`src/rtl/axioma_timer_pkg.sv`:
```
// Shared timer-subsystem definitions: prescaler select encodings, counter width, tap masks.
package axioma_timer_pkg;

    localparam int PRESC_W = 10;

    typedef enum logic [2:0] {
        PRESCALE_STOP     = 3'd0,
        PRESCALE_DIV1     = 3'd1,
        PRESCALE_DIV8     = 3'd2,
        PRESCALE_DIV64    = 3'd3,
        PRESCALE_DIV256   = 3'd4,
        PRESCALE_DIV1024  = 3'd5,
        PRESCALE_EXT_FALL = 3'd6,
        PRESCALE_EXT_RISE = 3'd7
    } prescale_sel_e;

    localparam logic [PRESC_W-1:0] TAP_MASK_DIV8    = 10'h007;
    localparam logic [PRESC_W-1:0] TAP_MASK_DIV64   = 10'h03F;
    localparam logic [PRESC_W-1:0] TAP_MASK_DIV256  = 10'h0FF;
    localparam logic [PRESC_W-1:0] TAP_MASK_DIV1024 = 10'h3FF;

    // A /N tap fires on the last count of each N-long window (low bits all ones).
    function automatic logic tap_match(input logic [PRESC_W-1:0] cnt,
                                       input logic [PRESC_W-1:0] mask);
        return (cnt & mask) == mask;
    endfunction

endpackage

```
`src/rtl/axioma_prescaler_mc_if.sv`:
```
// Select/control inputs and tick/count outputs of the shared multi-channel prescaler.
interface axioma_prescaler_mc_if
    import axioma_timer_pkg::*;
#(
    parameter int NUM_CH = 2
);
    logic [3*NUM_CH-1:0] prescale_select;
    logic [NUM_CH-1:0]   ext_clk_in;
    logic                psr_clear;
    logic                psr_hold;
    logic [NUM_CH-1:0]   timer_tick;
    logic [PRESC_W-1:0]  presc_count;

    modport master (
        output prescale_select, ext_clk_in, psr_clear, psr_hold,
        input  timer_tick, presc_count
    );

    modport slave (
        input  prescale_select, ext_clk_in, psr_clear, psr_hold,
        output timer_tick, presc_count
    );
endinterface

```
`src/rtl/axioma_ext_clk_sync.sv`:
```
// Synchronises one asynchronous Tn pin and produces single-cycle rise/fall pulses.
// Latency: edge pulse valid SYNC_STAGES clocks after the first sampling edge.
// Backpressure: none; pulses narrower than one clock may be lost.
module axioma_ext_clk_sync #(
    parameter int SYNC_STAGES = 2
) (
    input  logic clk,
    input  logic reset_n,
    input  logic ext_clk_in,
    output logic ext_rise,
    output logic ext_fall
);
    logic [SYNC_STAGES-1:0] sync_q, sync_d;
    logic                   prev_q, prev_d;

    always_comb begin
        sync_d = {sync_q[SYNC_STAGES-2:0], ext_clk_in};
        prev_d = sync_q[SYNC_STAGES-1];
    end

    always_ff @(posedge clk or negedge reset_n) begin
        if (!reset_n) begin
            sync_q <= '0;
            prev_q <= 1'b0;
        end else begin
            sync_q <= sync_d;
            prev_q <= prev_d;
        end
    end

    assign ext_rise =  sync_q[SYNC_STAGES-1] & ~prev_q;
    assign ext_fall = ~sync_q[SYNC_STAGES-1] &  prev_q;

endmodule

```
`src/rtl/axioma_prescaler_mc.sv`:
```
// Shared 10-bit prescaler feeding NUM_CH per-channel tap muxes (stop, /1../1024, ext edges).
// Latency: registered tick one clock after tap match; ext pin-to-tick SYNC_STAGES+1 clocks.
// Backpressure: none; ticks are free-running one-cycle count enables.
module axioma_prescaler_mc
    import axioma_timer_pkg::*;
#(
    parameter int                NUM_CH      = 2,
    parameter int                SYNC_STAGES = 2,
    parameter logic [NUM_CH-1:0] EXT_EN      = {NUM_CH{1'b1}}
) (
    input  logic                  clk,
    input  logic                  reset_n,
    axioma_prescaler_mc_if.slave  bus
);
    logic [PRESC_W-1:0] count_q, count_d;
    logic [NUM_CH-1:0]  tick_q, tick_d;
    logic [NUM_CH-1:0]  ext_rise, ext_fall;
    logic               clr;

    for (genvar g = 0; g < NUM_CH; g++) begin : g_ext
        axioma_ext_clk_sync #(
            .SYNC_STAGES (SYNC_STAGES)
        ) u_sync (
            .clk        (clk),
            .reset_n    (reset_n),
            .ext_clk_in (bus.ext_clk_in[g]),
            .ext_rise   (ext_rise[g]),
            .ext_fall   (ext_fall[g])
        );
    end

    always_comb begin
        clr     = bus.psr_clear | bus.psr_hold;
        count_d = clr ? '0 : count_q + 1'b1;
        tick_d  = '0;
        // Counter taps are masked by clear/hold; /1 and external edges bypass the counter.
        for (int i = 0; i < NUM_CH; i++) begin
            case (prescale_sel_e'(bus.prescale_select[3*i +: 3]))
                PRESCALE_STOP:     tick_d[i] = 1'b0;
                PRESCALE_DIV1:     tick_d[i] = 1'b1;
                PRESCALE_DIV8:     tick_d[i] = ~clr & tap_match(count_q, TAP_MASK_DIV8);
                PRESCALE_DIV64:    tick_d[i] = ~clr & tap_match(count_q, TAP_MASK_DIV64);
                PRESCALE_DIV256:   tick_d[i] = ~clr & tap_match(count_q, TAP_MASK_DIV256);
                PRESCALE_DIV1024:  tick_d[i] = ~clr & tap_match(count_q, TAP_MASK_DIV1024);
                PRESCALE_EXT_FALL: tick_d[i] = EXT_EN[i] & ext_fall[i];
                PRESCALE_EXT_RISE: tick_d[i] = EXT_EN[i] & ext_rise[i];
                default:           tick_d[i] = 1'b0;
            endcase
        end
    end

    always_ff @(posedge clk or negedge reset_n) begin
        if (!reset_n) begin
            count_q <= '0;
            tick_q  <= '0;
        end else begin
            count_q <= count_d;
            tick_q  <= tick_d;
        end
    end

    assign bus.timer_tick  = tick_q;
    assign bus.presc_count = count_q;

endmodule

```
`src/flat_wrapper.sv`:
```
// flat-port wrapper written by rule: the top's interface ports become plain ports
module axioma_prescaler_mc_flat import axioma_timer_pkg::*;
#(
    parameter int                NUM_CH      = 2,
    parameter int                SYNC_STAGES = 2,
    parameter logic [NUM_CH-1:0] EXT_EN      = {NUM_CH{1'b1}}
)
  (clk, reset_n, bus_prescale_select, bus_ext_clk_in, bus_psr_clear, bus_psr_hold, bus_timer_tick, bus_presc_count);
  axioma_prescaler_mc_if #(.NUM_CH(NUM_CH)) bus_i ();
  input  logic clk;
  input  logic reset_n;
  input wire logic [$bits(bus_i.prescale_select)-1:0] bus_prescale_select;
  input wire logic [$bits(bus_i.ext_clk_in)-1:0] bus_ext_clk_in;
  input wire logic [$bits(bus_i.psr_clear)-1:0] bus_psr_clear;
  input wire logic [$bits(bus_i.psr_hold)-1:0] bus_psr_hold;
  output wire logic [$bits(bus_i.timer_tick)-1:0] bus_timer_tick;
  output wire logic [$bits(bus_i.presc_count)-1:0] bus_presc_count;
  assign bus_i.prescale_select = bus_prescale_select;
  assign bus_i.ext_clk_in = bus_ext_clk_in;
  assign bus_i.psr_clear = bus_psr_clear;
  assign bus_i.psr_hold = bus_psr_hold;
  assign bus_timer_tick = bus_i.timer_tick;
  assign bus_presc_count = bus_i.presc_count;
  axioma_prescaler_mc #(.NUM_CH(NUM_CH), .SYNC_STAGES(SYNC_STAGES), .EXT_EN(EXT_EN)) u_core (.clk(clk), .reset_n(reset_n), .bus(bus_i));
endmodule
```
`config.mk`:
```
export PLATFORM = asap7
export DESIGN_NAME = axioma_prescaler_mc_flat
export DESIGN_NICKNAME = d
export VERILOG_FILES = /design/src/rtl/axioma_timer_pkg.sv /design/src/rtl/axioma_prescaler_mc_if.sv /design/src/rtl/axioma_ext_clk_sync.sv /design/src/rtl/axioma_prescaler_mc.sv /design/src/flat_wrapper.sv
export SDC_FILE = /design/constraint.sdc
export NUM_CORES = 1
export LEC_CHECK = 0
export BUFFER_PORTS_ARGS = -buffer_cell BUFx3_ASAP7_75t_R
export CAP_MARGIN = 20
export CORE_MARGIN = 3
export CORE_UTILIZATION = 38
export CORNER = BC
export DETAILED_ROUTE_END_ITERATION = 16
export SYNTH_ARGS = -nofsm -noshare
export SYNTH_HDL_FRONTEND = slang
export SYNTH_HIERARCHICAL = 1
export SYNTH_MINIMUM_KEEP_SIZE = 0
export SYNTH_SLANG_ARGS = --single-unit
```
`constraint.sdc`:
```
# times in ps, capacitances in fF
create_clock -name clk -period 280 [get_ports clk]
set_input_delay 42 -clock clk [delete_from_list [all_inputs] [get_ports clk]]
set_output_delay 42 -clock clk [all_outputs]
set_load 0.5 [all_outputs]
```
Word-level counts from Yosys, hierarchy flattened
Cells that the tools add are included.
{"block": "op_classes", "bitwise": 14, "multipliers": 0, "n_addsub": 1, "n_div": 0, "muxes": 3, "reduce_logical": 2, "shifts": 0, "n_lt_le_gt_ge": 0, "eq_ne": 18}
{"cell": "$eq A3 B3 Y1 const B", "n": 9}
{"cell": "$pmux W1 S8", "n": 2}
{"cell": "$eq A3 B2 Y1 const B", "n": 4}
{"cell": "$add A10 B1 Y10 const B", "n": 1}
{"cell": "$eq A10 B10 Y1 const B", "n": 1}
{"cell": "$mux W10", "n": 1}
{"cell": "$and A1 B1 Y1", "n": 8}
{"cell": "$eq A8 B8 Y1 const B", "n": 1}
{"cell": "$eq A3 B1 Y1 const B", "n": 2}
{"cell": "$eq A6 B6 Y1 const B", "n": 1}
{"cell": "$logic_not A3 Y1", "n": 2}
{"cell": "$not A1 Y1", "n": 5}
{"cell": "$or A1 B1 Y1", "n": 1}
{"block": "word_totals", "ramBits": 0, "out_inout_bits": 12, "latch_bits": 0, "reg_bits": 18, "mem_bits_ro": 0, "input_bits": 12, "n_memories": 0}

Longest topological paths before layout
Gate-level depths: netlist of run 1.
{"block": "depth", "ltp_word": 4, "ltp_mapped": 6, "depth_no_buf": 6}

By module
Netlist of run 1, hierarchy kept.
{"module": "axioma_prescaler_mc", "cells_each": 80, "seq_area_each_um2": 4.549, "area_each_um2": 10.498, "instances": 1}
{"module": "axioma_ext_clk_sync", "cells_each": 8, "seq_area_each_um2": 1.137, "area_each_um2": 1.545, "instances": 2}

Least setup slack after synthesis of run 1
OpenSTA, ideal clock, no wires.
{"block": "synth_timing", "path_type": "reg-to-reg", "startpoint": "reg u_core.count_q[0] (netlist: u_core/bus.presc_count[0])", "endpoint": "reg u_core.tick_q[0] (netlist: u_core/bus.timer_tick[0])", "setup_ps": 15.3, "stages_incl_launch_ff": 5, "t_required_ps": 264.7, "arrival_ps": 172.8, "synth_period_minus_slack_ps": 188.1, "slack_ps": 91.9, "path_cell_list": "DFFASRHQNx1 OR3x2 OR4x2 OR5x1 AOI221x1"}
{"block": "synth_via", "elab_chain_len": 3}
{"item": "start: declaration", "line": "axioma_prescaler_mc.sv:15", "source": "logic [PRESC_W-1:0] count_q, count_d;"}
{"item": "start signal: assignment", "line": "axioma_prescaler_mc.sv:57", "source": "count_q <= count_d;"}
{"item": "$eq A10 B10 Y1, or another cell as far along", "line": "axioma_timer_pkg.sv:25", "source": "return (cnt & mask) == mask;"}
{"item": "$and A1 B1 Y1, on equally long branches"}
{"item": "$pmux W1 S8 (*)", "line": "axioma_prescaler_mc.sv:38", "source": "case (prescale_sel_e'(bus.prescale_select[3*i +: 3]))"}
{"item": "named net u_core.tick_d[0]", "line": "axioma_prescaler_mc.sv:16", "source": "logic [NUM_CH-1:0] tick_q, tick_d;"}
{"item": "end signal: assignment", "line": "axioma_prescaler_mc.sv:58", "source": "tick_q <= tick_d;"}
{"item": "end: declaration", "line": "axioma_prescaler_mc.sv:16"}
Mark *: on every way through the listed nets, which the timed path passes. The rest lies on a longest branch.

Worst setup path in the final report of run 1
Ends and elaborated chain as after synthesis.

==> metrics.txt, run 1 <==
clock skew=2.68 ps; Sw Ratio=32.0%; CP endpoint kind=flop; final wirelength=273 um; P&R area growth vs syn=30.3%; Sw Pwr=44.3 uW; share of layout cells above drive strength 1=32.8%; leakage power=0.00876 uW; critical path required time=300 ps; register area=6.82 sq um; Post-synth top flop=DFFASRHQNx1; # fillers=193; syn_area_per_cell=0.142 sq um; fin util=52.6%; Die Ht=12.0 um; Setup Viol. Count Final=0; critical path's top delay family=simple AND/OR/NAND/NOR gates; DRC Markers=0; buffers and inverters on the worst path=0; post-DR vias/cell=5.43; run status=finished, final reports clean; Synth top area share=50.2%; Slew Limit Fails=0; worst setup margin=79.6 ps; Initial Utilization=40.3%; RSZ-0062 raised after global routing=no; slowest stage cell on the critical path=DFFASRHQNx1; HP Class=input pin to flop; Num CTS Buffers=3; sequential share of the synthesized area=50.2%; CTS tree=done; kind of critical path=flop to flop; Syn. warnings=35; Slew headroom=84.4%; crit-path cells=OR3x2, OR4x2, OR5x1, AOI221x1; Yosys reg bits=18; library cells used by synthesis=21; Data arrival, critical path=220 ps; most frequent cell after synthesis=INVx1; I/O pin cnt=24; CP Max Fanout=8; P_int=94.2 uW; power per cell area=7820 nW/um^2; CP peak stage delay=55 ps; Mapped Area=13.6 sq um; gpl congestion=0.469; DPL Wire Length=227 um; vias in the first global route=908; root buf cell=BUFx2; Period Utilization, post-route=71.6%; post-synthesis cell count=96; antenna cells=0; GRT Total Usage=2.39%; Post CTS Setup Buffer Count=0; Core Rows=21; most instantiated cells after synthesis=20 x INVx1, 18 x DFFASRHQNx1, 12 x AND3x1, 7 x NOR2x1; max-cap viol count=0; Max Fclk=4990 MHz; CTS sink cnt=18; final-report hold violation count=0; largest net degree at the start of global routing=19; routed vias=972; Clock Latency Late Sink=33 ps; nets@finish=151; post-route setup TNS=0 ps; Wirelength per Cell=1.53 um; CP Launch Type=flop; Clock Path Buffers=2; Antenna Nets Post-Route=0; Multi-input gate area=5.58 sq um; Die Area=143 sq um; H-tree levels=1; Reg clk slew, reported paths=22 ps; total grt overflow=0; first-pass GRT wire length=445 um; Post-Place Setup Slack=84.4 ps; Hold-fix buffers, CTS=0; Comb pwr share=19.0%; Reg power frac=49.9%; FFs w/ async S/R, synth=100%; Die Wd=12.0 um; DRT Pass-1 Iters=2; port bufs=23; VDD IR max=2.14 mV; CORE AREA=33.7 sq um; Iteration-0 DRC Markers=10; Clk network pwr share=31.1%; Worst-Margin Slew=50.0 ps; cts repair resizes=0; crit path time final=200 ps; leading area contributor after synthesis=DFFASRHQNx1; top cells by area, synth=DFFASRHQNx1 50%, AND3x1 7.7%, INVx1 6.4%
[through the flow]
step | instances | hold slack (ps) | cell area, sq um | power (uW)
2_1_floorplan | 111 | 25.1 | 14.2 | 84.8
3_3_place_gp | 176 | 31.1 | 17.5 | 97.3
3_5_place_dp | 176 | 31.7 | 17.5 | 97.6
4_1_cts | 179 | 4.20 | 17.7 | 140
5_1_grt | 179 | 2.60 | 17.7 | 145
6_report | 179 | 4.76 | 17.7 | 138
[per-layer routing]
metal,global-route usage [%],wire [um]
M2,5.20,108
M3,3.71,110
M4,1.65,33
M5,1.37,21
M6,0,0
M7,0,0
[registers in the layout (all words and copies together) (netlist names)]
register / count
u_core/g_ext.u_sync/prev_q: 2
u_core/bus.presc_count: 10
u_core/g_ext.u_sync/sync_q: 4
u_core/bus.timer_tick: 2
[kinds of logic after synthesis]
kind of cell,count (synthesis),synth area share [%]
flip-flops,18,50.2
AO/OA/AOI/OAI,6,5.79
other,3,0.966
XOR/XNOR,3,3.54
buffers and inverters,22,7.73
AND/OR/NAND/NOR,44,31.8
[path summary, 6_finish.rpt]
check	startpoint	end	slack, ps	cells past startpoint
min	bus_ext_clk_in[0]	u_core/g_ext[0].u_sync/sync_q[0]	5	1
max in group asynchronous	reset_n	u_core/bus.presc_count[4]	262	1
max	u_core/bus.presc_count[0]	u_core/bus.timer_tick[0]	80	4
min in group asynchronous	reset_n	u_core/g_ext[1].u_sync/prev_q	8	1
max reg2reg	u_core/bus.presc_count[0]	u_core/bus.timer_tick[0]	80	4
min reg2reg	u_core/g_ext[1].u_sync/sync_q[0]	u_core/g_ext[1].u_sync/sync_q[1]	32	1
[placed cells by master (no fill, tap or decap), types with 3 or more instances in the layout]
cell and count:
AND3x1 12, OR4x2 3, INVx1 20, AO21x1 3
AND2x2 4, BUFx3 23, DFFASRHQNx1 18, OR5x1 3
NAND2x1 4, NOR2x1 7, TIEHIx1 18, BUFx2 3
[power groups by stage]
stage | logic [uW] | clock network, uW | registers (uW)
floorplan | 13.8 | 0 | 71.0
global placement | 26.3 | 0 | 71.0
detailed placement | 26.4 | 0 | 71.1
CTS | 26.5 | 44.4 | 69.1
global route | 28.2 | 47.7 | 69.3
finish | 26.3 | 43.0 | 69.1
[layout make-up]
| cell class | instances | share of cell area, % |
|---|---|---|
| Clock buffer | 3 | 1.24 |
| Inverter | 22 | 5.93 |
| Tie cell | 18 | 4.45 |
| Timing Repair Buffer | 23 | 11.4 |
| Sequential cell | 18 | 38.6 |
| Multi-Input combinational cell | 53 | 31.5 |
| Tap cell | 42 | 6.92 |
Note: power is estimated with default switching activity, not from simulation.
==> run 2, diff against run 1 <==
==> constraint.sdc (replaced) <==
# times in ps, capacitances in fF
create_clock -name clk -period 210 [get_ports clk]
set_input_delay 31.5 -clock clk [delete_from_list [all_inputs] [get_ports clk]]
set_output_delay 31.5 -clock clk [all_outputs]
set_load 0.5 [all_outputs]
==> run 2 against run 1 <==
Register-to-register slack got worse by 63 ps. Critical path depth stayed put. Count of clock-buffer cells in the layout is the same. Combinational power grew 37%. Clock skew decreased by 0.15 ps. Die area stayed put. Final cell count increased by 2.2%. First-iteration DRC count grew 30%. Total power increased by 33%. Critical endpoint is now u_core/bus.timer_tick[1]. Largest cell class unchanged.
==> metrics.txt, run 2 (synthesis gave the netlist of run 1 again) <==
run status=finished, final reports clean; Reg2Reg Capture Point=u_core/bus.timer_tick[1]; placed instance count=177 (+0.57%); kind of critical path=flop to flop; Worst-Margin Slew=50.5 ps (+0.484 ps); Die Area=143 sq um (unchanged); leakage power=0.00904 uW (+3.3%); RSZ-0062 raised after global routing=no; r2r startpoint=u_core/bus.presc_count[4]; Wirelength per Cell=1.48 um (-3.3%); power per cell area=10,200 nW/um^2 (+31%); Clock Path Buffers=2 (unchanged); root buf cell=BUFx2; M2 WL=102 um (-5.6%); port bufs=23 (unchanged); Sw Ratio=31.4% (-0.55 points); critical path required time=229 ps (-71 ps); highest routed layer=M5; hold path startpoint=bus_ext_clk_in[0]; total grt overflow=0 (unchanged); Slew Limit Fails=0 (unchanged); VDD IR max=2.87 mV (+34%); CP endpoint kind=flop; # fillers=206 (+6.7%); Slew headroom=84.2% (-0.15 points); Setup Viol. Count Final=0 (unchanged); Sw Pwr=58.0 uW (+31%); most common cell after layout, fill and taps aside=BUFx3; antenna cells=0 (unchanged); hold depth=2 (+1); final-report hold violation count=0 (unchanged); Comb pwr share=19.6% (+0.6 points); final wirelength=270 um (-1.1%); share of layout cells above drive strength 1=34.8% (+1.9 points); first-pass GRT wire length=440 um (-1.1%); CP peak stage delay=54 ps (about the same); P&R area growth vs syn=32.5%; routed vias=942 (-3.1%); CP Max Fanout=6 (-2); H-tree levels=1 (unchanged); DPL Wire Length=232 um (+2.2%); Reg power frac=50.0% (about the same); max-cap viol count=0 (unchanged); Multi-input gate area=5.58 sq um (unchanged); crit-path cells=OR3x2, OR4x2, OR5x1, AOI221x1; M3 WL=110 um (unchanged); CP Launch Type=flop; Clk network pwr share=30.5% (-0.6 points); cts repair resizes=0 (unchanged); post-route setup TNS=0 ps (unchanged); slowest stage cell on the critical path=DFFASRHQNx1; GRT Total Usage=2.40% (+0.0042 points); vias in the first global route=927 (+2.1%); Antenna Nets Post-Route=0 (unchanged); Period Utilization, post-route=92.2% (+21 points); Die Wd=12.0 um (unchanged); crit path time final=194 ps (-6.80 ps); Max Fclk=5170 MHz (+3.5%); routed wl M4=36 um (+9.1%); P_int=126 uW (+34%); Finished Layout Cells=183 (+2.2%); Num CTS Buffers=3 (unchanged); I/O pin cnt=24 (unchanged); commonest cells after routing, fill and taps aside=24 x BUFx3, 20 x INVx1, 18 x DFFASRHQNx1, 18 x TIEHIx1, 12 x AND3x1; DRT Pass-1 Iters=2 (unchanged); Reg clk slew, reported paths=21 ps (about the same); CTS sink cnt=18 (unchanged); CORE AREA=33.7 sq um (unchanged); gpl congestion=0.467 (-0.45%); R2R Setup Slk=16 ps (-63 ps); Hold EP=u_core/g_ext[0].u_sync/sync_q[0]; register area=6.82 sq um (unchanged); Core Rows=21 (unchanged); DRC Markers=0 (unchanged); clock skew=2.52 ps (-0.155 ps); Data arrival, critical path=212 ps (-8 ps); Worst Reg-to-Reg Cells=4 (unchanged); nets@finish=155 (+2.6%); max reg flops=10 (unchanged); post-DR vias/cell=5.15 (-5.2%); HP Class=input pin to flop; Initial Utilization=40.3% (unchanged); Die Ht=12.0 um (unchanged); Iteration-0 DRC Markers=13 (+3); CTS tree=done; Clock Latency Late Sink=32 ps (about the same); largest net degree at the start of global routing=19 (unchanged)
[run 2: cell types whose count changed in the layout (fill, tap and decap cells not counted)]
| cell | change |
|---|---|
| BUFx2 | +3 |
| BUFx3 | +1 |
[run 2: timing repair]
item,in CTS,in global routing
setup buffers,0,0
hold endpoints to repair,20,0
hold buffers,3,0
[run 2: cell type report]
cell class                 count  area share [%]
sequential                    18            37.9
tie                           18            4.37
inverter                      22            5.83
clock buffer                   3            1.21
timing repair buffer          27            12.9
tap                           42            6.80
multi-input combinational     53            31.0
[run 2: power groups by stage]
stage	Combinational, uW	Sequential, uW	Clock, uW
4_1_cts	36.5	92.2	57.8
2_1_floorplan	18.4	94.6	0
3_3_place_gp	34.9	94.8	0
5_1_grt	38.8	92.4	61.2
6_report	36.1	92.2	56.2
3_5_place_dp	35.2	94.9	0
[run 2: metrics by stage]
step | utilization (%) | cell area [sq um] | setup WS [ps] | total power (uW) | hold slack [ps]
after global routing | 53.5 | 18.0 | 12.7 | 192 | 5.18
final | 53.5 | 18.0 | 16.4 | 184 | 7.21
after floorplan | - | 14.2 | 21.9 | 113 | 14.6
after CTS | 53.5 | 18.0 | 17.7 | 186 | 6.14
after detailed placement | 52.2 | 17.6 | 21.1 | 130 | 31.8
after global placement | 52.2 | 17.6 | 22.9 | 130 | 31.2
[run 2: per-layer routing]
| metal | track usage (%) | up-vias |
|---|---|---|
| M4 | 2.08 | 14 |
| M6 | 0 | 0 |
| M1 | - | 382 |
| M2 | 4.56 | 509 |
| M7 | 0 | - |
| M3 | 4.04 | 37 |
| M5 | 1.26 | 0 |
[run 2: critical path, delay by kind of cell (launching register included)]
family / cells / cell delay [ps]
AO/OA/AOI/OAI: 1 / 13
flip-flops: 1 / 54
AND/OR/NAND/NOR: 3 / 112
[run 2: worst max path at each step]
stage | start | endpoint | slack (ps) | cells after the start
floorplan | u_core/bus.presc_count[0] | u_core/bus.timer_tick[0] | 22 | 4
global route | u_core/bus.presc_count[4] | u_core/bus.timer_tick[1] | 13 | 4
CTS | u_core/bus.presc_count[4] | u_core/bus.timer_tick[1] | 18 | 4
finish | u_core/bus.presc_count[4] | u_core/bus.timer_tick[1] | 16 | 4
global placement | u_core/bus.presc_count[4] | u_core/bus.timer_tick[0] | 23 | 4
detailed placement | u_core/bus.presc_count[4] | u_core/bus.timer_tick[1] | 21 | 4
==> run 3, diff against run 2 <==
--- a/config.mk
+++ b/config.mk
@@ -8,9 +8,11 @@
 export BUFFER_PORTS_ARGS = -buffer_cell BUFx3_ASAP7_75t_R
 export CAP_MARGIN = 20
 export CORE_MARGIN = 3
-export CORE_UTILIZATION = 38
+export CORE_UTILIZATION = 49
 export CORNER = BC
 export DETAILED_ROUTE_END_ITERATION = 16
+export PLACE_DENSITY = 0.74
+export RECOVER_POWER = 25
 export SYNTH_ARGS = -nofsm -noshare
 export SYNTH_HDL_FRONTEND = slang
 export SYNTH_HIERARCHICAL = 1
==> run 3 against run 2 <==
Total power up 14%. Largest power group unchanged. Count of clock-buffer cells in the layout up 1. Final cell count is 2.7% lower. Worst setup slack got worse by 0.98 ps. First-iteration DRC count grew 7.7%. Die area down 12%. Global-route usage increased by 0.19 points. Via count down 2.0%. Largest cell class unchanged. Clock power rose by 47%. Sequential share of layout area about the same.
==> metrics.txt, run 3 (synthesis gave the netlist of run 1 again) <==
I/O pin cnt=24 (unchanged); P&R area growth vs syn=32.4% (about the same); GRT Total Usage=2.58% (+0.19 points); CTS sink cnt=18 (unchanged); crit-path cells=OR3x2, OR4x2, OR5x1, AOI221x1; run status=finished, final reports clean; largest net degree at the start of global routing=19 (unchanged); port bufs=23 (unchanged); kind of critical path=flop to flop; CP endpoint kind=flop; leakage power=0.00917 uW (+1.4%); share of layout cells above drive strength 1=35.2% (+0.46 points); Antenna Nets Post-Route=0 (unchanged); Data arrival, critical path=215 ps (+3 ps); placed instance count=171 (-3.4%); Wirelength per Cell=1.47 um (-0.24%); Period Utilization, post-route=92.6% (+0.47 points); Clock Path Buffers=2 (unchanged); DRT Pass-1 Iters=2 (unchanged); max-cap viol count=0 (unchanged); RSZ-0062 raised after global routing=no; P_int=147 uW (+17%); crit path time final=195 ps (+0.978 ps); nets@finish=155 (unchanged); Sw Ratio=29.9% (-1.5 points); H-tree levels=1 (unchanged); Post CTS Setup Buffer Count=0 (unchanged); first-pass GRT wire length=403 um (-8.4%); Tot Pwr=210 uW (+14%); total grt overflow=0 (unchanged); Worst-Margin Slew=57.2 ps (+6.66 ps); routed vias=923 (-2.0%); Sw Pwr=63.0 uW (+8.6%); Slew headroom=82.1% (-2.1 points); Initial Utilization=53.4% (+13 points); Comb pwr share=17.1% (-2.5 points); power per cell area=11,700 nW/um^2 (+14%); routed wl M4=32 um (-11%); root buf cell=BUFx2; Clock Latency Late Sink=34 ps (+2 ps); vias in the first global route=882 (-4.9%); CP Launch Type=flop; Post-Place Setup Slack=21.2 ps (+0.0862 ps); CP Max Fanout=6 (unchanged); most common cell after layout, fill and taps aside=BUFx3; Num CTS Buffers=3 (unchanged); Die Ht=11.3 um (-6.0%); post-DR vias/cell=5.19 (+0.74%); antenna cells=0 (unchanged); Iteration-0 DRC Markers=14 (+1); Setup Viol. Count Final=0 (unchanged); Reg power frac=43.7% (-6.3 points); Reg clk slew, reported paths=24 ps (+3 ps); cts repair resizes=0 (unchanged); slowest stage cell on the critical path=DFFASRHQNx1; Hold-fix buffers, CTS=3 (unchanged); final-report hold violation count=0 (unchanged); Clk network pwr share=39.2% (+8.7 points); Die Wd=11.3 um (-6.0%); Slew Limit Fails=0 (unchanged); clock skew=3.19 ps (+0.666 ps); Finished Layout Cells=178 (-2.7%); max reg flops=10 (unchanged); DPL Wire Length=223 um (-3.6%); CP peak stage delay=54 ps (about the same); Die Area=127 sq um (-12%); hold slack=5.78 ps (-1.42 ps); DRC Markers=0 (unchanged); HP Class=input pin to flop; worst setup margin=15.5 ps (-0.978 ps); VDD IR max=6.46 mV (+120%); final wirelength=262 um (-3.0%); gpl congestion=0.466 (-0.17%); critical path required time=230 ps (+2 ps); Max Fclk=5140 MHz (-0.50%); CORE AREA=25.5 sq um (-24%); Core Rows=18 (-14%); CTS tree=done; commonest cells after routing, fill and taps aside=23 x BUFx3, 20 x INVx1, 18 x DFFASRHQNx1, 18 x TIEHIx1, 12 x AND3x1; M2 WL=108 um (+5.9%); post-route setup TNS=0 ps (unchanged); M3 WL=106 um (-3.6%)
-- run 3: changes by cell type in the layout (fill, tap and decap cells not counted) --
| cell | previous run | this run |
|---|---|---|
| BUFx3 | 24 | 23 |
| BUFx8 | 0 | 1 |
| BUFx2 | 6 | 7 |
-- run 3: final cells by class --
class	instances	area, sq um
Timing Repair Buffer	27	2.30
Fill cell	140	7.46
Inverter	22	1.05
Sequential cell	18	6.82
Clock buffer	4	0.394
Multi-Input combinational cell	53	5.58
Tie cell	18	0.787
Tap cell	36	1.05
-- run 3: routing by layer --
layer  vias up  GRT usage [%]  share of wire, %
M1         383              -                 -
M2         484           5.40                41
M3          40           4.21                40
M4          16           1.88                12
M5           0           1.35               5.7
M6           0              0                 0
M7           -              0                 0
-- run 3: power groups by stage --
stage / clock, uW / combinational, uW / sequential (uW)
finish: 82.4 / 36.0 / 92.1
global route: 85.9 / 38.4 / 92.3
CTS: 81.2 / 36.6 / 92.1
detailed placement: 0 / 35.2 / 94.8
global placement: 0 / 34.8 / 94.8
floorplan: 0 / 18.4 / 94.6
-- run 3: critical path: cells and delay by family, from the launching register on --
kind             cells  cell delay [ps]
AO/OA/AOI/OAI        1               13
flip-flops           1               54
AND/OR/NAND/NOR      3              113
-- run 3: worst paths after layout --
| path | end | slack (ps) | from | depth (start not counted) |
|---|---|---|---|---|
| max in group asynchronous | u_core/bus.presc_count[1] | 184 | reset_n | 2 |
| hold reg to reg | u_core/g_ext[1].u_sync/sync_q[1] | 32 | u_core/g_ext[1].u_sync/sync_q[0] | 1 |
| setup reg to reg | u_core/bus.timer_tick[0] | 15 | u_core/bus.presc_count[4] | 4 |
| min in group asynchronous | u_core/bus.presc_count[9] | 11 | reset_n | 2 |
| setup / recovery | u_core/bus.timer_tick[0] | 15 | u_core/bus.presc_count[4] | 4 |
| hold / removal | u_core/g_ext[0].u_sync/sync_q[0] | 6 | bus_ext_clk_in[0] | 2 |
-- run 3: through the flow --
stage / utilization, % / area, sq um
floorplan: - / 14.2
global placement: 68.3 / 17.4
CTS: 70.7 / 18.0
global route: 70.7 / 18.0
finish: 70.7 / 18.0
detailed placement: 68.3 / 17.4
